### src/rtl/frame_max_tracker.sv
// Per-frame maximum and its index over a valid/ready sample stream (frames of FRAME_LEN or cut short by in_last).
// Latency: result registers on the final accept edge, so out_valid is high 1 clk after that accept.
// Backpressure: in_ready drops while a result waits; the next accept is one cycle after the handshake. FRAME_MAX_MIN_EN adds the minimum.
module frame_max_tracker #(
    parameter int DATA_W    = 8,
    parameter int FRAME_LEN = 16,
    parameter int IDX_W     = 4
) (
    input  logic              clk,
    input  logic              rst_n,
    input  logic              in_valid,
    input  logic [DATA_W-1:0] in_data,
    input  logic              in_last,
    output logic              in_ready,
    output logic              out_valid,
    output logic [DATA_W-1:0] out_max,
    output logic [IDX_W-1:0]  out_idx,
    output logic [IDX_W:0]    out_len,
`ifdef FRAME_MAX_MIN_EN
    output logic [DATA_W-1:0] out_min,
    output logic [IDX_W-1:0]  out_min_idx,
`endif
    input  logic              out_ready
);

    typedef enum logic [1:0] {IDLE, ACCUM, HOLD} state_t;

    localparam logic [IDX_W-1:0] LAST_CNT = IDX_W'(FRAME_LEN - 1);

    state_t            state;
    logic [IDX_W-1:0]  cnt;
    logic [DATA_W-1:0] run_max;
    logic [IDX_W-1:0]  run_idx;

    logic              accept;
    logic              first;
    logic              eof;
    logic [DATA_W-1:0] cand_max;
    logic [IDX_W-1:0]  cand_idx;

    assign in_ready = (state != HOLD);
    assign accept   = in_valid & in_ready;
    assign first    = (state == IDLE);
    assign eof      = in_last | (cnt == LAST_CNT);

    // Strict compare keeps the earliest index on ties; the final sample is included.
    assign cand_max = (first || in_data > run_max) ? in_data : run_max;
    assign cand_idx = (first || in_data > run_max) ? cnt     : run_idx;

`ifdef FRAME_MAX_MIN_EN
    logic [DATA_W-1:0] run_min;
    logic [IDX_W-1:0]  run_min_idx;
    logic [DATA_W-1:0] cand_min;
    logic [IDX_W-1:0]  cand_min_idx;

    assign cand_min     = (first || in_data < run_min) ? in_data : run_min;
    assign cand_min_idx = (first || in_data < run_min) ? cnt     : run_min_idx;

    always_ff @(posedge clk or negedge rst_n) begin
        if (!rst_n) begin
            run_min     <= '0;
            run_min_idx <= '0;
            out_min     <= '0;
            out_min_idx <= '0;
        end else if (accept) begin
            run_min     <= cand_min;
            run_min_idx <= cand_min_idx;
            if (eof) begin
                out_min     <= cand_min;
                out_min_idx <= cand_min_idx;
            end
        end
    end
`endif

    always_ff @(posedge clk or negedge rst_n) begin
        if (!rst_n) begin
            state     <= IDLE;
            cnt       <= '0;
            run_max   <= '0;
            run_idx   <= '0;
            out_valid <= 1'b0;
            out_max   <= '0;
            out_idx   <= '0;
            out_len   <= '0;
        end else begin
            case (state)
                IDLE, ACCUM: begin
                    if (accept) begin
                        run_max <= cand_max;
                        run_idx <= cand_idx;
                        if (eof) begin
                            out_max   <= cand_max;
                            out_idx   <= cand_idx;
                            out_len   <= {1'b0, cnt} + (IDX_W+1)'(1);
                            out_valid <= 1'b1;
                            cnt       <= '0;
                            state     <= HOLD;
                        end else begin
                            cnt   <= cnt + IDX_W'(1);
                            state <= ACCUM;
                        end
                    end
                end
                HOLD: begin
                    if (out_ready) begin
                        out_valid <= 1'b0;
                        state     <= IDLE;
                    end
                end
                default: state <= IDLE;
            endcase
        end
    end

endmodule

### config.mk
export PLATFORM = asap7
export DESIGN_NAME = frame_max_tracker
export DESIGN_NICKNAME = d
export VERILOG_FILES = /design/src/rtl/frame_max_tracker.sv
export SDC_FILE = /design/constraint.sdc
export NUM_CORES = 1
export LEC_CHECK = 0
export BUFFER_PORTS_ARGS = -buffer_cell BUFx2_ASAP7_75t_R
export CAP_MARGIN = 25
export CORE_MARGIN = 0.5
export CORE_UTILIZATION = 40
export CORNER = WC
export CTS_CLUSTER_SIZE = 28
export DETAILED_ROUTE_END_ITERATION = 7
export PLACE_DENSITY = 0.65
export SKIP_CTS_REPAIR_TIMING = 1
export SLEW_MARGIN = 10
export SYNTH_ARGS = -nofsm -noshare
export SYNTH_HDL_FRONTEND = slang
export SYNTH_SLANG_ARGS = --single-unit
export TNS_END_PERCENT = 5
### constraint.sdc
# times in ps, capacitances in fF
create_clock -name clk -period 520 [get_ports clk]
set_input_delay 104 -clock clk [delete_from_list [all_inputs] [get_ports clk]]
set_output_delay 104 -clock clk [all_outputs]
set_load 3 [all_outputs]
==> reports/metrics.yaml, run 1 <==
timing:
  holdWs_ps: 30.94
  hold_violations: 0
  finalCritPeriodShare: 0.9541
  slew_headroom: 0.2407
  max_freq_mhz: 2016
  finalSetupViolations: 0
  final.min_clock_period_ps: 496.1
  worst_pin_slew_ps: 243.0
  setup-tns-final_ps: 0
  grt_setup_unrepaired: "no"
  maxSlewViolCount: 0
  timing.final.ws_setup_ps: 23.86
  skew_ps: 8.740
drt:
  drt-total-wl_um: 529
  wl_per_cell_um: 1.503
  drc_errors: 0
  drt_iter0_drc: 44
  vias: 2078
  viasPerCell: 5.903
  wl_m3_um: 254
  wl_m4_um: 40
  drtAntennaViolNets: 0
  wl_m2_um: 216
  dr.max_layer_used: "M5"
  drt_pre_antenna_iters: 3
cells_and_area:
  n_antenna_cell: 0
  utilization: 0.5056
  fill_cells: 376
  layout_common_cells: "BUFx2 (55), DFFASRHQNx1 (36), TIEHIx1 (36)"
  area_growth_pct: 21.80
  fin_nets: 303
  drive_gt1_frac: 0.3655
  layout_commonest_cell: "BUFx2"
  finalNonFillerCells: 352
floorplan:
  rows: 31
  die_h_um: 9.635
  die_area_um2: 92.83
  die_w_um: 9.635
  start_util: 0.4151
  core_area_um2: 71.86
  io_pins: 32
worst_hold_path:
  hold_class: "primary input to flop"
run_status:
  outcome: "completed"
setup_path:
  max_stage_delay_ps: 125
  cp_max_fo: 12
  crit_path_end_kind: "flop"
  crit_type: "flop to flop"
  worstPathArrival_ps: 571
  crit_required_ps: 594
  path_cells: "AND2x2, OR5x1, OA211x2, AO221x2, BUFx3, OA21x2, AO22x2"
  cp_num_buf_inv: 1
  cp-start-kind: "flop"
  crit_slowest_cell: "DFFASRHQNx1"
  cp_top_family: "compound AO/OA/AOI/OAI gates"
global_routing:
  globalRouteTotalUtil: 0.07654
  grt_start_max_net_pins: 37
  grt_pass1_vias: 1966
  grt-ovfl-total: 0
  grt_pass1_wl_um: 878
run:
  drv_cap: 0
cts:
  cts_made_buffers: 5
  cts_buffer_depth: 2
  root_buffer: "BUFx2"
  htreeDepth: 2
  cts_tree: "done"
  cts.sinks: 36
  clk_pin_slew_worst_paths_ps: 49
  insertion_delay_ps: 78
place:
  io_buffer_count: 31
  dp_hpwl_um: 389
  dp.cells: 345
  place_congestion: 0.5402
  dp_slack_ps: -6.270
synthesis:
  postSynthCellCount: 207
  synth_top_area_frac: 0.4575
  synth_area_leaders: "DFFASRHQNx1 (46%), OA21x2 (6.5%), NAND2x1 (5.6%)"
  synth_warnings: 1
  synth_cell_types: 31
  syn_area_um2: 29.83
  syn_avg_cell_area_um2: 0.1441
  ys_seq_elements: 36
  synth.yosys.seq_area_share: 0.4575
  synth_area_leader_cell: "DFFASRHQNx1"
pwr:
  ir_drop_mv: 2.090
  power_density_mw_per_mm2: 7863
  p_leak_uw: 0.3110
[final timing paths]
check	from	to	slack, ps	cells after the start
max	run_max[1]	out_idx[2]	24	7
min	out_ready	state[1]	31	2
max reg2reg	run_max[1]	out_idx[2]	24	7
min reg2reg	out_valid	out_valid	81	1
max in group asynchronous	rst_n	out_max[3]	396	1
min in group asynchronous	rst_n	cnt[0]	67	1
[cell usage after synthesis (all sizes together)]
library cell / instances
OR3: 1
AO221: 3
AND2: 4
OA211: 3
TIEHI: 1
AND4: 1
DFFASRHQN: 36
AO22: 5
XNOR2: 3
AO21: 15
OA21: 19
XOR2: 3
NAND2: 20
AND5: 1
BUF: 13
INV: 35
AOI22: 8
OR2: 3
NOR2: 4
AOI211: 2
OR5: 1
AND3: 16
OAI21: 7
AOI21: 3
[power breakdown]
group	total (uW)	switching, uW	internal [uW]
Sequential	113	16.2	96.3
Clock	35.9	20.4	15.4
Combinational	137	70.2	66.8
[layer usage]
layer	vias to the layer above	GRT usage
M6	0	0
M1	814	-
M3	91	0.1496
M4	24	0.01681
M2	1149	0.1796
M7	-	0
M5	0	0.02975
[cell families (layout without fill, tap and decap cells)]
group	count (synthesis)	count (layout)	synth area share
other	1	36	0.001466
AND/OR/NAND/NOR	51	51	0.1540
AO/OA/AOI/OAI	65	65	0.2512
flip-flops	36	36	0.4575
buffers and inverters	48	96	0.1036
XOR/XNOR	6	6	0.03226
[state kept, by name, summed over array words and instances, names as in the netlist]
register,count
out_idx,4
run_max,8
state,2
cnt,4
run_idx,4
out_len,5
out_valid,1
out_max,8
[cell type report]
type | instances | area (um^2) | share of cell area
flip-flops and latches | 36 | 13.65 | 0.3756
multi-input cells | 122 | 13.06 | 0.3596
repair buffers | 54 | 4.068 | 0.1120
well taps | 62 | 1.808 | 0.04976
tie cells | 36 | 1.575 | 0.04334
inverters | 35 | 1.531 | 0.04213
clock buffers | 7 | 0.6415 | 0.01766
[metrics by stage]
step / area (um^2) / total power, uW
floorplan: 31.36 / 225.0
global placement: 35.69 / 250.9
detailed placement: 35.69 / 252.3
global route: 36.33 / 297.4
CTS: 36.33 / 287.1
finish: 36.33 / 285.7
Power figures use the tool's default switching activity.
==> run 2, diff against run 1 <==
--- a/config.mk
+++ b/config.mk
@@ -10,6 +10,7 @@
 export CORE_MARGIN = 0.5
 export CORE_UTILIZATION = 40
 export CORNER = WC
+export CTS_CLUSTER_DIAMETER = 20
 export CTS_CLUSTER_SIZE = 28
 export DETAILED_ROUTE_END_ITERATION = 7
 export PLACE_DENSITY = 0.65
==> constraint.sdc (replaced) <==
# times in ps, capacitances in fF
create_clock -name clk -period 520 [get_ports clk]
set_input_delay 26 -clock clk [delete_from_list [all_inputs] [get_ports clk]]
set_output_delay 26 -clock clk [all_outputs]
set_load 3 [all_outputs]
==> run 2 against run 1 <==
Effect of this change: count of clock-buffer cells in the layout rose by 1; power fell by 0.29%; sequential cell count did not move; die area did not move; first-iteration DRC count rose by 16%; highest routed layer unchanged.
==> reports/metrics.yaml, run 2 (synthesis results as in run 1) <==
setup_path:
  worstPathArrival_ps: 576  # was 571 ps
  cp_top_family: "compound AO/OA/AOI/OAI gates"  # unchanged
  path_cells: "AND2x2, OR5x1, OA211x2, AO221x2, BUFx2, OA21x2, AO22x2"  # was AND2x2, OR5x1, OA211x2, AO221x2, BUFx3, OA21x2, AO22x2
  max_stage_delay_ps: 124  # was 125 ps
  crit_slowest_cell: "DFFASRHQNx1"  # unchanged
  cp-start-kind: "flop"  # unchanged
  cp_max_fo: 10  # was 12
  reg2regPathDepth: 7  # unchanged
  crit_required_ps: 593  # was 594 ps
  crit_type: "flop to flop"  # unchanged
  worstReg2RegEnd: "out_idx[1]"  # was out_idx[2]
  cp_num_buf_inv: 1  # unchanged
  reg2reg_from: "run_max[1]"  # unchanged
  r2r_setup_slack_ps: 17  # was 24 ps
  crit_path_end_kind: "flop"  # unchanged
place:
  dp_hpwl_um: 385.7  # was 389 um
  place_congestion: 0.5396  # was 0.5402
  io_buffer_count: 31  # unchanged
cts:
  htreeDepth: 2  # unchanged
  root_buffer: "BUFx2"  # unchanged
  cts_made_buffers: 5  # unchanged
  clk_pin_slew_worst_paths_ps: 50  # was 49 ps
  insertion_delay_ps: 77  # was 78 ps
  cts_tree: "done"  # unchanged
  cts.sinks: 36  # unchanged
  cts_buffer_depth: 2  # unchanged
worst_hold_path:
  hp-start: "in_data[4]"  # was out_ready
  hold_class: "primary input to flop"  # unchanged
  hold_depth: 4  # was 2
  hold_end: "out_max[4]"  # was state[1]
timing:
  finalSetupViolations: 0  # unchanged
  holdWs_ps: 12.28  # was 30.94 ps
  skew_ps: 7.178  # was 8.740 ps
  grt_setup_unrepaired: "no"  # unchanged
  setup-tns-final_ps: 0  # unchanged
  slew_headroom: 0.2263  # was 0.2407
  finalCritPeriodShare: 0.9679  # was 0.9541
  worst_pin_slew_ps: 247.6  # was 243.0 ps
  maxSlewViolCount: 0  # unchanged
  max_freq_mhz: 1987  # was 2016 MHz
  hold_violations: 0  # unchanged
  final.min_clock_period_ps: 503.3  # was 496.1 ps
drt:
  viasPerCell: 5.922  # was 5.903
  wl_per_cell_um: 1.504  # was 1.503 um
  drtAntennaViolNets: 0  # unchanged
  drt_pre_antenna_iters: 4  # was 3
  drt-total-wl_um: 540  # was 529 um
  drt_iter0_drc: 51  # was 44
  vias: 2126  # was 2078
  drc_errors: 0  # unchanged
cells_and_area:
  top_regs: "out_max (8), run_max (8), out_len (5)"  # unchanged
  fin_nets: 309  # was 303
  layout_commonest_cell: "BUFx2"  # unchanged
  area_growth_pct: 23.31  # was 21.80%
  drive_gt1_frac: 0.3805  # was 0.3655
  n_antenna_cell: 0  # unchanged
  layout_common_cells: "BUFx2 (64), DFFASRHQNx1 (36), TIEHIx1 (36)"  # was BUFx2 (55), DFFASRHQNx1 (36), TIEHIx1 (36)
floorplan:
  start_util: 0.4151  # unchanged
  die_h_um: 9.635  # unchanged
  die_area_um2: 92.83  # unchanged
  rows: 31  # unchanged
  die_w_um: 9.635  # unchanged
  core_area_um2: 71.86  # unchanged
  io_pins: 32  # unchanged
pwr:
  ir_drop_mv: 1.738  # was 2.090 mV
  p_leak_uw: 0.3162  # was 0.3110 uW
  total_power_uw: 284.9  # was 285.7 uW
  power_density_mw_per_mm2: 7744  # was 7863 mW/mm^2
global_routing:
  use_m4: 0.02045  # was 0.01681
  grt_pass1_wl_um: 884  # was 878 um
  globalRouteTotalUtil: 0.07741  # was 0.07654
  grt-ovfl-total: 0  # unchanged
  grtUsagem3: 0.1548  # was 0.1496
  use_m2: 0.1794  # was 0.1796
  grt_pass1_vias: 1976  # was 1966
  top_usage_layer: "M2"  # unchanged
  grt_start_max_net_pins: 37  # unchanged
run_status:
  outcome: "completed"  # unchanged
run:
  drv_cap: 0  # unchanged
[run 2: cell types whose count changed in the layout (fill, tap and decap cells not counted), sizes merged]
cell,change
BUF,+7
[run 2: power breakdown]
group          switching (uW)  internal [uW]  leakage [uW]
logic                    70.4           66.3         0.219
registers                15.8           96.3        0.0870
clock network            20.0           15.6       0.00990
total                     106            178         0.316
[run 2: final cells by class]
type / instances / area [um^2]
fill: 412 / 35.08
sequential: 36 / 13.65
multi-input combinational: 122 / 13.06
timing repair buffer: 60 / 4.476
tap: 62 / 1.808
tie: 36 / 1.575
inverter: 35 / 1.531
clock buffer: 8 / 0.6853
[run 2: worst register-to-register path: stages, from the launching register on]
cell and delay (ps):
DFFASRHQNx1 124, AND2x2 48, OR5x1 57, OA211x2 57, AO221x2 69, BUFx2 59
OA21x2 46, AO22x2 38
[run 2: worst max path at each step]
| stage | startpoint | endpoint | slack, ps | depth (start not counted) |
|---|---|---|---|---|
| floorplan | run_max[3] | out_max[1] | 22 | 8 |
| global placement | run_max[3] | out_max[2] | 28 | 7 |
| detailed placement | run_max[3] | out_max[2] | 26 | 7 |
| CTS | run_max[1] | out_idx[0] | 20 | 7 |
| global route | run_max[1] | out_idx[3] | 3 | 7 |
| finish | run_max[1] | out_idx[1] | 17 | 7 |
[run 2: through the flow]
stage,cells,instance area [um^2],worst slack [ps],utilization
6_report,359,36.79,16.71,0.5119
2_1_floorplan,242,31.36,22.06,-
3_3_place_gp,337,35.08,28.29,0.4881
3_5_place_dp,337,35.08,26.28,0.4881
5_1_grt,359,36.79,2.861,0.5119
4_1_cts,345,35.76,19.77,0.4977
[run 2: per-layer routing]
layer / wire, um / part of all wire
M7: 0 / 0
M6: 0 / 0
M2: 216 / 0.40
M3: 264 / 0.49
M4: 40 / 0.074
M5: 18 / 0.033
==> run 3, diff against run 2 <==
--- a/config.mk
+++ b/config.mk
@@ -14,6 +14,7 @@
 export CTS_CLUSTER_SIZE = 28
 export DETAILED_ROUTE_END_ITERATION = 7
 export PLACE_DENSITY = 0.65
+export RECOVER_POWER = 100
 export SKIP_CTS_REPAIR_TIMING = 1
 export SLEW_MARGIN = 10
 export SYNTH_ARGS = -nofsm -noshare
==> run 3 against run 2 <==
Effect of this change: global-route usage unchanged; routed wire length down 0.19%; power about the same; sequential cell count unchanged; first-iteration DRC count unchanged; critical path type unchanged; clock skew about the same; sequential power about the same; register-to-register slack about the same; combinational power about the same; fmax about the same; hold slack worse by 0.36 ps; count of clock-buffer cells in the layout unchanged.
==> reports/metrics.yaml, run 3 (synthesis results as in run 1) <==
run_status:
  outcome: "completed"  # unchanged
floorplan:
  start_util: 0.4151  # unchanged
  die_h_um: 9.635  # unchanged
  io_pins: 32  # unchanged
  rows: 31  # unchanged
  core_area_um2: 71.86  # unchanged
  die_w_um: 9.635  # unchanged
  die_area_um2: 92.83  # unchanged
timing:
  hold_violations: 0  # unchanged
  setup-tns-final_ps: 0  # unchanged
  skew_ps: 7.157  # was 7.178 ps
  maxSlewViolCount: 0  # unchanged
  grt_setup_unrepaired: "no"  # unchanged
  max_freq_mhz: 1989  # was 1987 MHz
  timing.final.ws_setup_ps: 17.13  # was 16.71 ps
  worst_pin_slew_ps: 247.7  # was 247.6 ps
  finalSetupViolations: 0  # unchanged
  finalCritPeriodShare: 0.9671  # was 0.9679
  final.min_clock_period_ps: 502.9  # was 503.3 ps
  slew_headroom: 0.2259  # was 0.2263
cts:
  insertion_delay_ps: 77  # about the same
  clk_pin_slew_worst_paths_ps: 50  # about the same
  cts_tree: "done"  # unchanged
  htreeDepth: 2  # unchanged
  cts.sinks: 36  # unchanged
  cts_made_buffers: 5  # unchanged
  root_buffer: "BUFx2"  # unchanged
  cts_buffer_depth: 2  # unchanged
global_routing:
  grt_pass1_wl_um: 884  # unchanged
  grt-ovfl-total: 0  # unchanged
  grt_start_max_net_pins: 37  # unchanged
  globalRouteTotalUtil: 0.07741  # unchanged
  grt_pass1_vias: 1976  # unchanged
setup_path:
  crit_path_end_kind: "flop"  # unchanged
  cp_max_fo: 10  # unchanged
  crit_type: "flop to flop"  # unchanged
  max_stage_delay_ps: 124  # about the same
  crit_required_ps: 593  # about the same
  path_cells: "AND2x2, OR5x1, OA211x2, AO221x2, BUFx2, OA21x2, AO22x2"  # unchanged
  crit_slowest_cell: "DFFASRHQNx1"  # unchanged
  cp-start-kind: "flop"  # unchanged
  worstPathArrival_ps: 576  # about the same
place:
  io_buffer_count: 31  # unchanged
  place_congestion: 0.5396  # unchanged
  dp_slack_ps: 26.28  # unchanged
  dp_hpwl_um: 385.7  # unchanged
drt:
  vias: 2124  # was 2126
  drt_iter0_drc: 51  # unchanged
  drt-total-wl_um: 539  # was 540 um
  drt_pre_antenna_iters: 4  # unchanged
  drtAntennaViolNets: 0  # unchanged
  viasPerCell: 5.916  # was 5.922
  wl_per_cell_um: 1.501  # was 1.504 um
  drc_errors: 0  # unchanged
cells_and_area:
  top_regs: "out_max (8), run_max (8), out_len (5)"  # unchanged
  drive_gt1_frac: 0.3805  # unchanged
  fin_nets: 309  # unchanged
  layout_common_cells: "BUFx2 (65), DFFASRHQNx1 (36), TIEHIx1 (36)"  # was BUFx2 (64), DFFASRHQNx1 (36), TIEHIx1 (36)
  layout_commonest_cell: "BUFx2"  # unchanged
  n_antenna_cell: 0  # unchanged
  area_growth_pct: 23.26  # was 23.31%
run:
  drv_cap: 0  # unchanged
pwr:
  ir_drop_mv: 1.738  # about the same
  p_leak_uw: 0.3156  # was 0.3162 uW
  power_density_mw_per_mm2: 7746  # was 7744 mW/mm^2
worst_hold_path:
  hold_class: "primary input to flop"  # unchanged
-- run 3: worst paths after layout --
| kind | startpoint | endpoint | slack [ps] | cells past startpoint |
|---|---|---|---|---|
| min reg2reg | out_max[4] | out_max[4] | 82 | 1 |
| max in group asynchronous | rst_n | out_max[4] | 449 | 2 |
| min in group asynchronous | rst_n | run_max[3] | 13 | 2 |
| max | run_max[1] | out_idx[1] | 17 | 7 |
| max reg2reg | run_max[1] | out_idx[1] | 17 | 7 |
| min | in_data[4] | out_max[4] | 12 | 4 |
-- run 3: per-layer routing --
| metal | routed length, um | GRT usage |
|---|---|---|
| M6 | 0 | 0 |
| M7 | 0 | 0 |
| M5 | 17 | 0.02408 |
| M2 | 216 | 0.1794 |
| M3 | 265 | 0.1548 |
| M4 | 40 | 0.02045 |
-- run 3: final cells by class --
cell class                 count  area (um^2)
clock buffer                   8       0.6853
fill                         413        35.09
inverter                      35        1.531
multi-input combinational    122        13.06
sequential                    36        13.65
tap                           62        1.808
tie                           36        1.575
timing repair buffer          60        4.461
-- run 3: where the power goes --
| part | internal (uW) | switching [uW] |
|---|---|---|
| sequential | 96.3 | 15.8 |
| combinational | 66.2 | 70.4 |
| clock | 15.6 | 20.1 |
-- run 3: stage by stage --
| step | cells | hold WS [ps] | power, uW | utilization | cell area, um^2 |
|---|---|---|---|---|---|
| finish | 359 | 11.92 | 284.8 | 0.5117 | 36.77 |
| global route | 359 | 5.631 | 297.1 | 0.5117 | 36.77 |
| CTS | 345 | -46.91 | 285.2 | 0.4977 | 35.76 |
| detailed placement | 337 | 47.40 | 250.5 | 0.4881 | 35.08 |
| global placement | 337 | 46.35 | 248.6 | 0.4881 | 35.08 |
| floorplan | 242 | -2.248 | 225.0 | - | 31.36 |
-- run 3: critical path: cells and delay by family, from the launching register on --
kind                   cells  cell delay (ps)
buffers and inverters      1               59
AND/OR/NAND/NOR            2              105
AO/OA/AOI/OAI              4              210
flip-flops                 1              124
